$ cat src/rtl/hazard_ctrl_pkg.sv
// Shared definitions for the hazard/forwarding controller: ALU op codes,
// forward-select codes, FSM states and the shadow pipeline entry.
package hazard_ctrl_pkg;

   typedef enum logic [2:0] {
      AluAddu  = 3'b000,
      AluSubu  = 3'b001,
      AluOri   = 3'b010,
      AluLoad  = 3'b011,
      AluStore = 3'b100,
      AluBeq   = 3'b101,
      AluLui   = 3'b110
   } alu_op_e;

   typedef enum logic [1:0] {
      FwdRf  = 2'b00,
      FwdWb  = 2'b01,
      FwdMem = 2'b10
   } fwd_e;

   typedef enum logic [1:0] {
      StRun     = 2'b00,
      StLdStall = 2'b01,
      StBrFlush = 2'b10
   } hz_state_e;

   typedef struct packed {
      logic       valid;
      logic [4:0] rs;
      logic [4:0] rt;
      logic [4:0] dst;
      logic       regwr;
      logic       is_load;
   } stage_t;

   function automatic logic is_load_op(input logic [2:0] aluctr);
      return aluctr == AluLoad;
   endfunction

   // A stage can supply a source operand only if it really writes a non-zero register.
   function automatic logic fwd_hit(input logic       valid,
                                    input logic       regwr,
                                    input logic [4:0] dst,
                                    input logic [4:0] src);
      return valid & regwr & (dst != 5'd0) & (dst == src);
   endfunction

endpackage

$ cat src/rtl/fwd_sel.sv
// Forward-select for one EX-stage ALU operand; the younger MEM result
// takes priority over the older WB result.
module fwd_sel
   import hazard_ctrl_pkg::*;
(
   input  logic [4:0] src,
   input  logic       mem_valid,
   input  logic       mem_regwr,
   input  logic [4:0] mem_dst,
   input  logic       wb_valid,
   input  logic       wb_regwr,
   input  logic [4:0] wb_dst,
   output logic [1:0] sel
);

   always_comb begin
      sel = FwdRf;
      if (fwd_hit(mem_valid, mem_regwr, mem_dst, src)) begin
         sel = FwdMem;
      end else if (fwd_hit(wb_valid, wb_regwr, wb_dst, src)) begin
         sel = FwdWb;
      end
   end

endmodule

$ cat src/rtl/hazard_ctrl.sv
// Hazard and forwarding controller for the 5-stage pipeline: load-use stall,
// taken-branch flush and ALU operand forwarding from a shadow tag pipeline.
module hazard_ctrl
   import hazard_ctrl_pkg::*;
#(
   parameter int unsigned CNT_W = 16
) (
   input  logic             clk,
   input  logic             rst,
   input  logic             id_valid,
   input  logic [4:0]       id_rs,
   input  logic [4:0]       id_rt,
   input  logic [4:0]       id_dst,
   input  logic             id_regwr,
   input  logic             id_use_rt,
   input  logic [2:0]       id_aluctr,
   input  logic             ex_br_taken,
   output logic             pc_stall,
   output logic             ifid_stall,
   output logic             idex_bubble,
   output logic             ifid_flush,
   output logic             idex_flush,
   output logic [1:0]       fwd_a,
   output logic [1:0]       fwd_b,
   output logic [1:0]       hz_state,
   output logic [CNT_W-1:0] stall_cnt,
   output logic [CNT_W-1:0] flush_cnt
);

   localparam logic [CNT_W-1:0] CntOne = {{(CNT_W-1){1'b0}}, 1'b1};

   stage_t    id_ent;
   stage_t    ex_q, mem_q, wb_q;
   hz_state_e state_q, state_d;
   logic      load_use;
   logic      flush;
   logic      stall;
   logic [CNT_W-1:0] stall_cnt_q, flush_cnt_q;

   always_comb begin
      id_ent         = '0;
      id_ent.valid   = id_valid;
      id_ent.rs      = id_rs;
      id_ent.rt      = id_rt;
      id_ent.dst     = id_dst;
      id_ent.regwr   = id_regwr;
      id_ent.is_load = is_load_op(id_aluctr);
   end

   // WB-vs-ID needs no check: the register file writes in the first half-cycle.
   always_comb begin
      load_use = id_valid & ex_q.valid & ex_q.is_load & (ex_q.dst != 5'd0) &
                 ((ex_q.dst == id_rs) | (id_use_rt & (ex_q.dst == id_rt)));
   end

   // Reset masks the event outputs immediately; a flush squashes the stall
   // because the stalled instruction is being discarded anyway.
   always_comb begin
      flush = ex_br_taken & ~rst;
      stall = load_use & ~flush & ~rst;
   end

   always_comb begin
      pc_stall    = stall;
      ifid_stall  = stall;
      idex_bubble = stall;
      ifid_flush  = flush;
      idex_flush  = flush;
   end

   // Every state leaves after one cycle; only a fresh event keeps it out of RUN.
   always_comb begin
      state_d = StRun;
      if (flush) begin
         state_d = StBrFlush;
      end else if (stall) begin
         state_d = StLdStall;
      end
   end

   always_ff @(posedge clk or posedge rst) begin
      if (rst) begin
         state_q <= StRun;
      end else begin
         state_q <= state_d;
      end
   end

   always_ff @(posedge clk or posedge rst) begin
      if (rst) begin
         ex_q  <= '0;
         mem_q <= '0;
         wb_q  <= '0;
      end else begin
         wb_q  <= mem_q;
         mem_q <= ex_q;
         // A squashed slot is cleared entirely so its tags cannot match anything.
         if (stall || flush) begin
            ex_q <= '0;
         end else begin
            ex_q <= id_ent;
         end
      end
   end

   always_ff @(posedge clk or posedge rst) begin
      if (rst) begin
         stall_cnt_q <= '0;
         flush_cnt_q <= '0;
      end else begin
         if (stall && (stall_cnt_q != '1)) begin
            stall_cnt_q <= stall_cnt_q + CntOne;
         end
         if (flush && (flush_cnt_q != '1)) begin
            flush_cnt_q <= flush_cnt_q + CntOne;
         end
      end
   end

   fwd_sel u_fwd_a (
      .src       (ex_q.rs),
      .mem_valid (mem_q.valid),
      .mem_regwr (mem_q.regwr),
      .mem_dst   (mem_q.dst),
      .wb_valid  (wb_q.valid),
      .wb_regwr  (wb_q.regwr),
      .wb_dst    (wb_q.dst),
      .sel       (fwd_a)
   );

   fwd_sel u_fwd_b (
      .src       (ex_q.rt),
      .mem_valid (mem_q.valid),
      .mem_regwr (mem_q.regwr),
      .mem_dst   (mem_q.dst),
      .wb_valid  (wb_q.valid),
      .wb_regwr  (wb_q.regwr),
      .wb_dst    (wb_q.dst),
      .sel       (fwd_b)
   );

   assign hz_state  = state_q;
   assign stall_cnt = stall_cnt_q;
   assign flush_cnt = flush_cnt_q;

   // WB source tags and load flag are kept for debug visibility only.
   logic unused_wb;
   assign unused_wb = ^{wb_q.rs, wb_q.rt, wb_q.is_load};

endmodule

$ cat config.mk
export PLATFORM = ihp-sg13g2
export DESIGN_NAME = hazard_ctrl
export DESIGN_NICKNAME = d
export VERILOG_FILES = /design/src/rtl/hazard_ctrl_pkg.sv /design/src/rtl/fwd_sel.sv /design/src/rtl/hazard_ctrl.sv
export SDC_FILE = /design/constraint.sdc
export NUM_CORES = 1
export LEC_CHECK = 0
export ABC_CLOCK_PERIOD_IN_PS = 4900
export BUFFER_PORTS_ARGS = -buffer_cell sg13g2_buf_2
export CORE_UTILIZATION = 52
export CTS_CLUSTER_SIZE = 8
export DETAILED_ROUTE_END_ITERATION = 8
export PLACE_DENSITY = 0.78
export SETUP_SLACK_MARGIN = 0.2
export SLEW_MARGIN = 15
export SYNTH_ARGS = -nofsm -noshare
export SYNTH_HDL_FRONTEND = slang
export SYNTH_HIERARCHICAL = 1
export SYNTH_SLANG_ARGS = --single-unit
$ cat constraint.sdc
create_clock -name clk -period 4.9 [get_ports clk]
set_input_delay 0.245 -clock clk [delete_from_list [all_inputs] [get_ports clk]]
set_output_delay 0.245 -clock clk [all_outputs]
set_load 0.02 [all_outputs]
Yosys cells after proc, flatten, opt, wreduce, memory -nomap -nowiden
Index checks and enable logic that the tools add are counted.
{ "word_totals": {"reg_bits": 66, "inputBits": 24, "output_inout_bits": 43, "elab_cells": 58} }
{ "classes": {"add_sub_neg": 2, "eq_ne": 9, "n_mux": 7, "bitwise": 19, "reduce_logical": 6} }
{ "ops": {"columns": ["op", "count"], "rows": [
  ["16-bit by 1-bit adder with 16-bit output, second input constant", 2],
  ["16-bit inequality test, second input constant", 2],
  ["5-bit == test", 6],
  ["18-bit two-way mux", 1],
  ["1-bit bitwise AND", 16],
  ["5-bit nonzero test", 3],
  ["2-bit two-way mux", 3],
  ["3-bit by 2-bit == test with 1-bit output, second input constant", 1],
  ["1-bit two-way mux", 3],
  ["1-bit logical AND", 2],
  ["1-bit NOT", 2],
  ["1-bit logical OR", 1],
  ["1-bit OR", 1]
]} }

Longest topological paths before layout
Gate-level depths: netlist (run 1).
{ "depth": {"ltp_word": 8, "mapped_depth": 8, "mapped_depth_nobuf": 5} }

Cells and area by module
The synthesis (run 1) kept the hierarchy.
{ "modules_own_cells": {"columns": ["mod", "n_inst", "cells_per_inst", "area_per_inst_um2", "seq_area_each_um2"], "rows": [
  ["hazard_ctrl", 1, 251, 5076.7, 3233.3],
  ["fwd_sel", 2, 22, 266.7, 0.0]
]} }

Worst setup path after synthesis (run 1)
No wires, ideal clock.
{ "synth_path": {"path_kind": "input port to output port", "startpoint": "in rst", "endpoint": "out ifid_stall", "arrival_ns": 2.170, "required_time_ns": 4.655, "path_slack_ns": 2.485, "path_stages": 6, "path_buffers": 2, "path_cell_list": "inv_1 > and4_1 > nand3_1 > buf_1 > nor2_1 > buf_1"} }
{ "synth_via": {"elab_chain_len": 5} }
{ "synth_lines": {"columns": ["element", "line_no", "text"], "rows": [
  ["from (decl)", "hazard_ctrl.sv:9", "input logic rst,"],
  ["1-bit NOT (*)", "hazard_ctrl.sv:59, hazard_ctrl.sv:60", null],
  ["1-bit bitwise AND", "hazard_ctrl.sv:59", "flush = ex_br_taken & ~rst;"],
  ["1-bit NOT", "hazard_ctrl.sv:60", "stall = load_use & ~flush & ~rst;"],
  ["1-bit bitwise AND", "hazard_ctrl.sv:60", null],
  ["1-bit bitwise AND (*)", "hazard_ctrl.sv:60", null],
  ["to (decl)", "hazard_ctrl.sv:19", "output logic ifid_stall,"]
]} }
Mark *: on every way between the ends. The rest lies on a longest branch, timed or not.

Worst setup path in the final report (run 1)
{ "layout_path": {"startpoint": "reg ex_q[5] (netlist name)", "endpoint": "out ifid_stall"} }
{ "layout_via": {"elab_chain_len": 6, "word_cells_on_any_way": 9, "classes_between": "eq/ne (2); bitwise (6); reduce/logical (1)"} }
{ "layout_lines": {"columns": ["element", "line_no", "text"], "rows": [
  ["from (decl)", "hazard_ctrl.sv:33", "stage_t ex_q, mem_q, wb_q;"],
  ["from (signal assigned)", "hazard_ctrl.sv:101", "ex_q <= id_ent;"],
  ["5-bit == test", "hazard_ctrl.sv:53", "((ex_q.dst == id_rs) | (id_use_rt & (ex_q.dst == id_rt)));"],
  ["1-bit bitwise AND", "hazard_ctrl.sv:53", null],
  ["1-bit OR", "hazard_ctrl.sv:53", null],
  ["1-bit bitwise AND (*)", "hazard_ctrl.sv:52", "load_use = id_valid & ex_q.valid & ex_q.is_load & (ex_q.dst != 5'd0) &"],
  ["1-bit bitwise AND (*) (2 in series)", "hazard_ctrl.sv:60", null]
]} }
Marked as above.

==> results of run 1 <==
cells in the mapped netlist:
cell,count
a21oi_1,2
a21oi_2,2
a22oi_1,1
and2_1,5
and3_1,3
and4_1,3
and4_2,1
buf_1,4
buf_2,2
buf_4,2
buf_8,1
dfrbpq_1,66
inv_1,32
mux2_1,6
nand2_1,17
nand2b_1,7
nand3_1,11
nand4_1,15
nor2_1,24
nor3_1,12
nor3_2,4
nor4_1,13
nor4_2,1
o21ai_1,9
or2_1,1
or3_2,1
or4_1,2
xnor2_1,27
xor2_1,21
worst paths after layout:
kind | start | to | cells past startpoint
hold reg to reg | ex_q[1] | mem_q[1] | 0
min in group asynchronous | rst | mem_q[17] | 2
setup / recovery | ex_q[5] | ifid_stall | 6
max in group asynchronous | rst | ex_q[7] | 5
setup reg to reg | ex_q[5] | ex_q[16] | 7
hold / removal | id_aluctr[2] | ex_q[0] | 2
cells by family (layout without fill, tap and decap cells):
logic type	Yosys count	after routing	share of synthesized area, %
flip-flops	66	66	57.6
AO/OA/AOI/OAI	14	14	2.49
buffers and inverters	41	142	4.88
XOR/XNOR	48	48	12.4
AND/OR/NAND/NOR	120	120	20.6
multiplexers	6	6	1.94
cell type report:
class / count / area, µm²
clock buffer: 17 / 392
fill: 523 / 3860
multi-input combinational: 188 / 2100
timing repair buffer: 79 / 693
inverter: 32 / 174
sequential: 66 / 3230
clock inverter: 14 / 76.2
sequential cells by signal, indices dropped and copies added (netlist names):
register and cells:
wb_q 7, mem_q 7, stall_cnt 16, flush_cnt 16, ex_q 18, hz_state 2
critical path: cells and delay by family, from the launching register on:
kind,cells,cell delay (ps)
buf+inv,2,340
simple gates,2,330
flops,1,210
compound gates,1,170
xor+xnor,1,110
metal layers:
| metal | GRT usage [%] | wire [µm] | vias to the layer above |
|---|---|---|---|
| Metal3 | 9.72 | 3740 | 40 |
| Metal1 | - | - | 1238 |
| Metal5 | 0 | 0 | - |
| Metal4 | 0 | 213 | 0 |
| Metal2 | 20.3 | 5500 | 1009 |
power groups by stage:
stage	Sequential, mW	Combinational [mW]	Clock (mW)
after floorplan	0.824	0.0552	0
after global placement	0.812	0.110	0
after detailed placement	0.813	0.112	0
after CTS	0.806	0.113	0.415
after global routing	0.811	0.124	0.438
final	0.806	0.111	0.408
stage by stage:
step	worst slack, ps	hold WS (ps)	std cells	power (mW)
after floorplan	2490	184	295	0.879
after detailed placement	3280	188	365	0.925
after CTS	3150	31.1	396	1.33
final	3150	38.1	396	1.32
after global routing	3000	18.3	396	1.37
after global placement	3360	190	365	0.922
==> impl_metrics.yaml, run 1 <==
clock_network:
  clock_latency_ps: 330
  postCtsSetupBuffers: 0
  cts_max_level: 4
  cts_tree: "done"
  postCtsHoldBufs: 0
  cts-resized-gates: 0
  path_clk_slew_ps: 30
  cts_made_buffers: 17
  clock_path_buffers: 2
  cts_root_buf: "buf_4"
  clkSinkCount: 66
worst_setup_path:
  crit_path_max_fanout: 8
  worst_path_max_delay_cell: "dfrbpq_1"
  arrival_ps: 1500
  cpPeakStageDelay_ps: 210
  end_kind: "output pin"
  critPathLaunchType: "flop"
  worstSetupPathType: "flop to output pin"
  crit_required_ps: 4660
  rrSetupSlack_ps: 3430
  worstPathCellList: "xor2_1 > nor4_1 > a22oi_1 > buf_1 > nor2_1 > buf_2"
floorplan:
  num_io_pins: 67
  placementRows: 27
  core_area_um2: 10500
  die_h_um: 139
  start_util_pct: 53.3
  num_tap_cells: 0
  fp.dieW_um: 139
  dieArea_um2: 19300
synth:
  yosysTopAreaCellShare_pct: 57.6
  syn_area_per_cell_um2: 19.0
  synth_warnings: 5
  synth_cells: 295
  syn_area_um2: 5610
  synth-seq-area-share_pct: 57.6
  synthesis.nets: 319
  synth.ff_latch_count: 66
  synth.distinct_cells: 29
  synth_area_leader_cell: "dfrbpq_1"
  synth_area_leaders: "dfrbpq_1, xnor2_1, xor2_1, inv_1, nor2_1"
routing:
  via_count: 2287
  avgRoutedWirePerCell_um: 23.9
  ant_nets: 0
  wl_mm: 9.45
  drt_iter0_markers: 181
  drc_errors: 0
  avgViaCountPerCell: 5.78
  dr.pass1.iters: 4
global_route:
  grt_pass1_vias: 2322
  grt_pass1_wl_mm: 15.2
  grt-ovfl-total: 0
  grt.total_usage_pct: 7.17
  grt_max_degree: 17
  antenna_found_initial: 0
pwr:
  switchingPower_mw: 0.243
  pwr-share-comb_pct: 8.4
  pwr-share-seq_pct: 60.8
  peakVddDrop_v: 0.00216
  switching_share_pct: 18.3
  p_clk_share_pct: 30.8
  power.density_nw_per_um2: 199
  p_int_mw: 1.08
  power_leakage_nw: 281
sta:
  hold_viol_final: 0
  setup_violations: 0
  fmaxAchievable_mhz: 572
  slew_violations: 0
  finalCriticalPeriod_ps: 1750
  slew_headroom_pct: 88.0
  rsz0062_at_grt: "false"
  finClkSkew_ps: 3.82
  tightest_slew_ps: 301
  drv_fanout: 1
  period_share_pct: 35.7
  setup_tns_ps: 0
layout:
  areaGrowthSynthToFinish_pct: 18.9
  layout.nets: 408
  antenna_cells: 0
  most-common-layout-cells: "dfrbpq_1, buf_2, inv_1, xnor2_1, nor2_1"
  finalInstanceArea_um2: 6670
  drive_above_1_share_pct: 23.2
  finish.utilization_pct: 63.3
status:
  status: "finished, violations left"
  violations: "max-fanout violations"
worst_hold_path:
  worstHoldPathType: "input port to flop"
place:
  place_congestion: 0.553
  placed_area_um2: 6200
  port_buffers: 66
  place_hpwl_mm: 7.49
flow_run:
  max_cap_violations: 0
No activity file was read; power rests on OpenSTA's default activity.
==> run 2: changes to the inputs <==
--- a/config.mk
+++ b/config.mk
@@ -5,9 +5,9 @@
 export SDC_FILE = /design/constraint.sdc
 export NUM_CORES = 1
 export LEC_CHECK = 0
-export ABC_CLOCK_PERIOD_IN_PS = 4900
+export ABC_CLOCK_PERIOD_IN_PS = 1600
 export BUFFER_PORTS_ARGS = -buffer_cell sg13g2_buf_2
-export CORE_UTILIZATION = 52
+export CORE_UTILIZATION = 50
 export CTS_CLUSTER_SIZE = 8
 export DETAILED_ROUTE_END_ITERATION = 8
 export PLACE_DENSITY = 0.78
==> constraint.sdc (replaced) <==
create_clock -name clk -period 1.6 [get_ports clk]
set_input_delay 0.08 -clock clk [delete_from_list [all_inputs] [get_ports clk]]
set_output_delay 0.08 -clock clk [all_outputs]
set_load 0.02 [all_outputs]
==> run 2 against run 1 <==
The run still ends with max-fanout violations unresolved. First-iteration DRC count increased by 62%. Via count rose by 10%. Global-route usage increased by 0.67 points. Critical endpoint unchanged. Highest routed layer unchanged.
==> impl_metrics.yaml, run 2 (same netlist as run 1, synthesis figures left out) <==
status:
  status: "finished, violations left"
  violations: "max-fanout violations"
pwr:
  p_int_mw: 3.36
  p_clk_share_pct: 30.3
  pwr-share-comb_pct: 9.8
  switching_share_pct: 18.7
  power.density_nw_per_um2: 573
  peakVddDrop_v: 0.00735
  power_leakage_nw: 274
  pwr-share-seq_pct: 59.9
  power_mw: 4.13
  switchingPower_mw: 0.774
floorplan:
  dieArea_um2: 19900
  core_area_um2: 10800
  num_io_pins: 67
  die_h_um: 141
  num_tap_cells: 0
  placementRows: 27
  fp.dieW_um: 141
  start_util_pct: 52.1
clock_network:
  cts_made_buffers: 17
  clock_latency_ps: 330
  path_clk_slew_ps: 30
  cts_max_level: 4
  clock_path_buffers: 2
  cts_tree: "done"
  cts_root_buf: "buf_4"
  clkSinkCount: 66
routing:
  avgRoutedWirePerCell_um: 25.4
  drc_errors: 0
  ant_nets: 0
  wl_metal2_mm: 6.29
  dr.pass1.iters: 4
  wl_metal3_mm: 4.13
  via_count: 2517
  avgViaCountPerCell: 5.85
  wl_mm: 10.9
  route.metal4.wl_um: 522
  drt_iter0_markers: 293
sta:
  rsz0062_at_grt: "true"
  slew_violations: 0
  setup_violations: 0
  tightest_slew_ps: 225
  finClkSkew_ps: 10.8
  finalCriticalPeriod_ps: 1430
  period_share_pct: 89.1
  setup_tns_ps: 0
  fmaxAchievable_mhz: 702
  drv_fanout: 1
  hold_viol_final: 0
  slew_headroom_pct: 91.0
worst_setup_path:
  worst_path_max_delay_cell: "dlygate4sd3_1"
  regToRegStartpoint: "ex_q[5]"
  cpPeakStageDelay_ps: 380
  critPathLaunchType: "input port"
  end_kind: "output pin"
  arrival_ps: 1350
  crit_path_frequent_cell: "buf_2"
  worstPathCellList: "dlygate4sd3_1 > buf_2 > xor2_1 > nor4_2 > a22oi_1 > buf_2 > nor2_2 > buf_8"
  timing.critical_path.from: "id_rt[3]"
  worstSetupPathType: "input port to output pin"
  crit_path_max_fanout: 4
  crit_required_ps: 1520
layout:
  drive_above_1_share_pct: 25.3
  areaGrowthSynthToFinish_pct: 28.6
  layout.nets: 442
  mostFrequentLayoutCell: "buf_2"
  largest_register_ffs: 18
  most-common-layout-cells: "buf_2, dfrbpq_1, inv_1, xnor2_1, nor2_1"
  antenna_cells: 0
  regMostFlops: "ex_q"
worst_hold_path:
  worstHoldPathType: "flop to flop"
  min-delay-start: "ex_q[1]"
place:
  place_congestion: 0.537
  port_buffers: 66
  place_hpwl_mm: 7.42
global_route:
  grt.total_usage_pct: 7.84
  antenna_found_initial: 0
  grt_max_degree: 17
  grt-ovfl-total: 0
  grt_pass1_vias: 2536
  grt_pass1_wl_mm: 17.1
flow_run:
  max_cap_violations: 0
[run 2: what timing repair did]
item / 4_1_cts / 5_1_grt
setup buffers: 3 / 6
setup endpoints to repair: 12 / 32
hold endpoints to repair: 24 / 0
pin swaps: 3 / 7
gates resized for setup: 7 / 10
hold buffers: 22 / 0
[run 2: final cells by class]
class / instances / area (µm²)
Timing Repair Buffer: 113 / 1190
Clock inverter: 14 / 76.2
Multi-Input combinational cell: 188 / 2130
Fill cell: 503 / 3560
Sequential cell: 66 / 3250
Clock buffer: 17 / 392
Inverter: 32 / 180
[run 2: critical path, delay by kind of cell]
family | cells | cell delay (ps)
buffers and inverters | 4 | 720
AND/OR/NAND/NOR | 2 | 300
AO/OA/AOI/OAI | 1 | 140
XOR/XNOR | 1 | 120
[run 2: metrics by stage]
| stage | setup slack (ps) | cell area (µm²) | instances | hold slack (ps) | utilization (%) |
|---|---|---|---|---|---|
| global route | 105 | 7220 | 430 | 205 | 67.0 |
| global placement | 223 | 6230 | 368 | 184 | 57.8 |
| floorplan | 366 | 5620 | 295 | 138 | - |
| CTS | 211 | 7140 | 424 | 199 | 66.3 |
| finish | 175 | 7220 | 430 | 198 | 67.0 |
| detailed placement | 152 | 6230 | 368 | 190 | 57.8 |
[run 2: path summary, 6_finish.rpt]
path / to / slack [ps] / depth (start not counted)
worst max register to register: stall_cnt[3] / 240 / 7
max in group asynchronous: wb_q[3] / 370 / 7
worst min-delay path: mem_q[1] / 200 / 0
min in group asynchronous: stall_cnt[8] / 360 / 3
worst max-delay path: ifid_stall / 170 / 8
worst min register to register: mem_q[1] / 200 / 0
[run 2: power groups by stage]
| stage | combinational, mW | sequential (mW) | clock [mW] |
|---|---|---|---|
| floorplan | 0.169 | 2.52 | 0 |
| CTS | 0.389 | 2.47 | 1.28 |
| finish | 0.403 | 2.48 | 1.25 |
| detailed placement | 0.351 | 2.49 | 0 |
| global route | 0.440 | 2.49 | 1.35 |
| global placement | 0.340 | 2.48 | 0 |
[run 2: routing by layer]
| metal | up-vias | track usage (%) | share of wire, % |
|---|---|---|---|
| Metal1 | 1299 | - | - |
| Metal2 | 1139 | 22.1 | 57 |
| Metal3 | 79 | 10.6 | 38 |
| Metal4 | 0 | 0 | 4.8 |
| Metal5 | - | 0 | 0 |
==> run 3: changes to the inputs <==
--- a/config.mk
+++ b/config.mk
@@ -7,10 +7,12 @@
 export LEC_CHECK = 0
 export ABC_CLOCK_PERIOD_IN_PS = 1600
 export BUFFER_PORTS_ARGS = -buffer_cell sg13g2_buf_2
-export CORE_UTILIZATION = 50
+export CELL_PAD_IN_SITES_DETAIL_PLACEMENT = 1
+export CELL_PAD_IN_SITES_GLOBAL_PLACEMENT = 1
+export CORE_UTILIZATION = 40
 export CTS_CLUSTER_SIZE = 8
 export DETAILED_ROUTE_END_ITERATION = 8
-export PLACE_DENSITY = 0.78
+export PLACE_DENSITY = 0.77
 export SETUP_SLACK_MARGIN = 0.2
 export SLEW_MARGIN = 15
 export SYNTH_ARGS = -nofsm -noshare
==> run 3 against run 2 <==
The flow still finishes with violations (max-fanout violations). Sequential share of layout area shrank 0.86 points. Via count grew 1.1%. Clock power hardly changed. Combinational power is 3% higher. Hold slack lost 7.5 ps. Global-route usage down 0.74 points. Cell count rose by 1.6%.
==> impl_metrics.yaml, run 3 (same netlist as run 1, synthesis figures left out) <==
status:
  status: "finished, violations left"
  violations: "max-fanout violations"
layout:
  areaGrowthSynthToFinish_pct: 30.9
  drive_above_1_share_pct: 26.1
  most-common-layout-cells: "buf_2, dfrbpq_1, inv_1, xnor2_1, buf_1"
  regMostFlops: "ex_q"
  largest_register_ffs: 18
  n_fill_cell: 871
  antenna_cells: 0
  seq_area_um2: 3240
  layout.nets: 449
  multi_input_area_um2: 2180
  finalNonFillerCells: 437
  finish.utilization_pct: 54.9
  mostFrequentLayoutCell: "buf_2"
sta:
  rsz0062_at_grt: "true"
  hold_viol_final: 0
  worst_slack_ps: 45.0
  finClkSkew_ps: 4.26
  tightest_slew_ps: 294
  period_share_pct: 97.2
  setup_violations: 0
  fin_hold_ws_ps: 191
  slew_violations: 0
  drv_fanout: 1
  fmaxAchievable_mhz: 643
  finalCriticalPeriod_ps: 1550
  slew_headroom_pct: 88.3
clock_network:
  cts_max_level: 4
  cts_made_buffers: 17
  clkSinkCount: 66
  clock_latency_ps: 330
  cts_root_buf: "buf_4"
  clock_path_buffers: 2
  path_clk_slew_ps: 30
  cts_tree: "done"
worst_hold_path:
  worstHoldPathType: "flop to flop"
worst_setup_path:
  cpPeakStageDelay_ps: 370
  end_kind: "flop"
  worstSetupPathType: "input port to flop"
  crit_path_frequent_cell: "buf_2"
  arrival_ps: 1770
  crit_family: "buffers and inverters"
  worstPathCellList: "dlygate4sd3_1 > buf_2 > xor2_1 > nor4_2 > a22oi_1 > buf_1 > buf_2 > buf_1 > o21ai_1 > buf_2 > buf_2 > nor2_1"
  crit_required_ps: 1810
  cp.buffers_inverters: 7
  worst_path_max_delay_cell: "dlygate4sd3_1"
  crit_path_max_fanout: 8
  critPathLaunchType: "input port"
pwr:
  power.density_nw_per_um2: 567
  peakVddDrop_v: 0.00586
  power_leakage_nw: 381
  power_mw: 4.16
floorplan:
  placementRows: 30
  dieArea_um2: 23500
  start_util_pct: 41.9
  num_tap_cells: 0
  core_area_um2: 13400
  num_io_pins: 67
  fp.dieW_um: 153
  die_h_um: 153
global_route:
  top_usage_layer: "Metal2"
  grt-ovfl-total: 0
  antenna_found_initial: 0
  grt_use_metal2_pct: 20.0
  grt_max_degree: 17
  grt.total_usage_pct: 7.10
  grt_pass1_vias: 2657
  metal3_usage_pct: 9.67
  metal4_usage_pct: 0
  grt_pass1_wl_mm: 18.7
routing:
  avgViaCountPerCell: 5.82
  avgRoutedWirePerCell_um: 28.4
  dr.pass1.iters: 4
  drt_iter0_markers: 163
  route.metal4.wl_um: 183
  drc_errors: 0
  wl_metal3_mm: 4.74
  ant_nets: 0
  wl_mm: 12.4
  via_count: 2545
  wl_metal2_mm: 7.47
place:
  placed_cells: 368
  place_congestion: 0.533
  place_hpwl_mm: 8.60
  port_buffers: 66
  pre_cts_slack_ps: 128
flow_run:
  max_cap_violations: 0
[run 3: changes by cell type in the layout (fill, tap and decap cells not counted)]
cell / previous run / this run
nor3_1: 12 / 8
dfrbpq_1: 59 / 62
buf_8: 19 / 21
nor4_2: 3 / 5
dfrbpq_2: 7 / 4
nor4_1: 11 / 9
nor3_2: 4 / 8
buf_1: 19 / 24
[run 3: area by class of cell]
cell class	count	area share (%)
Sequential cell	66	44.1
Multi-Input combinational cell	188	29.7
Timing Repair Buffer	120	17.4
Clock buffer	17	5.34
Inverter	32	2.45
Clock inverter	14	1.04
[run 3: per-layer routing]
metal	part of all wire (%)	up-vias
Metal5	0	-
Metal4	1.5	0
Metal3	38	40
Metal2	60	1187
Metal1	-	1318
[run 3: report_power, final]
group	internal (mW)	switching [mW]
Clock	0.779	0.494
Combinational	0.196	0.221
Sequential	2.39	0.0866
Total	3.36	0.802
[run 3: worst paths after layout]
check	cells after the start	slack, ps	from	end
setup reg to reg	10	60	ex_q[2]	ex_q[12]
hold reg to reg	0	190	ex_q[1]	mem_q[1]
min in group asynchronous	3	350	rst	flush_cnt[0]
hold / removal	0	190	ex_q[1]	mem_q[1]
setup / recovery	12	50	id_rt[0]	ex_q[12]
max in group asynchronous	7	280	rst	wb_q[2]
[run 3: repair_timing]
item                       CTS  global route
gates resized for setup      6            20
hold buffers                22             0
setup buffers                2            14
setup endpoints to repair   22            34
pin swaps                    1            15
hold endpoints to repair    22             0
gates cloned                 0             0
[run 3: per-stage QoR]
stage / cell area (µm²) / setup TNS, ps
floorplan: 5620 / 0
global placement: 6230 / 0
detailed placement: 6230 / 0
CTS: 7100 / 0
finish: 7340 / 0
global route: 7340 / -65.9
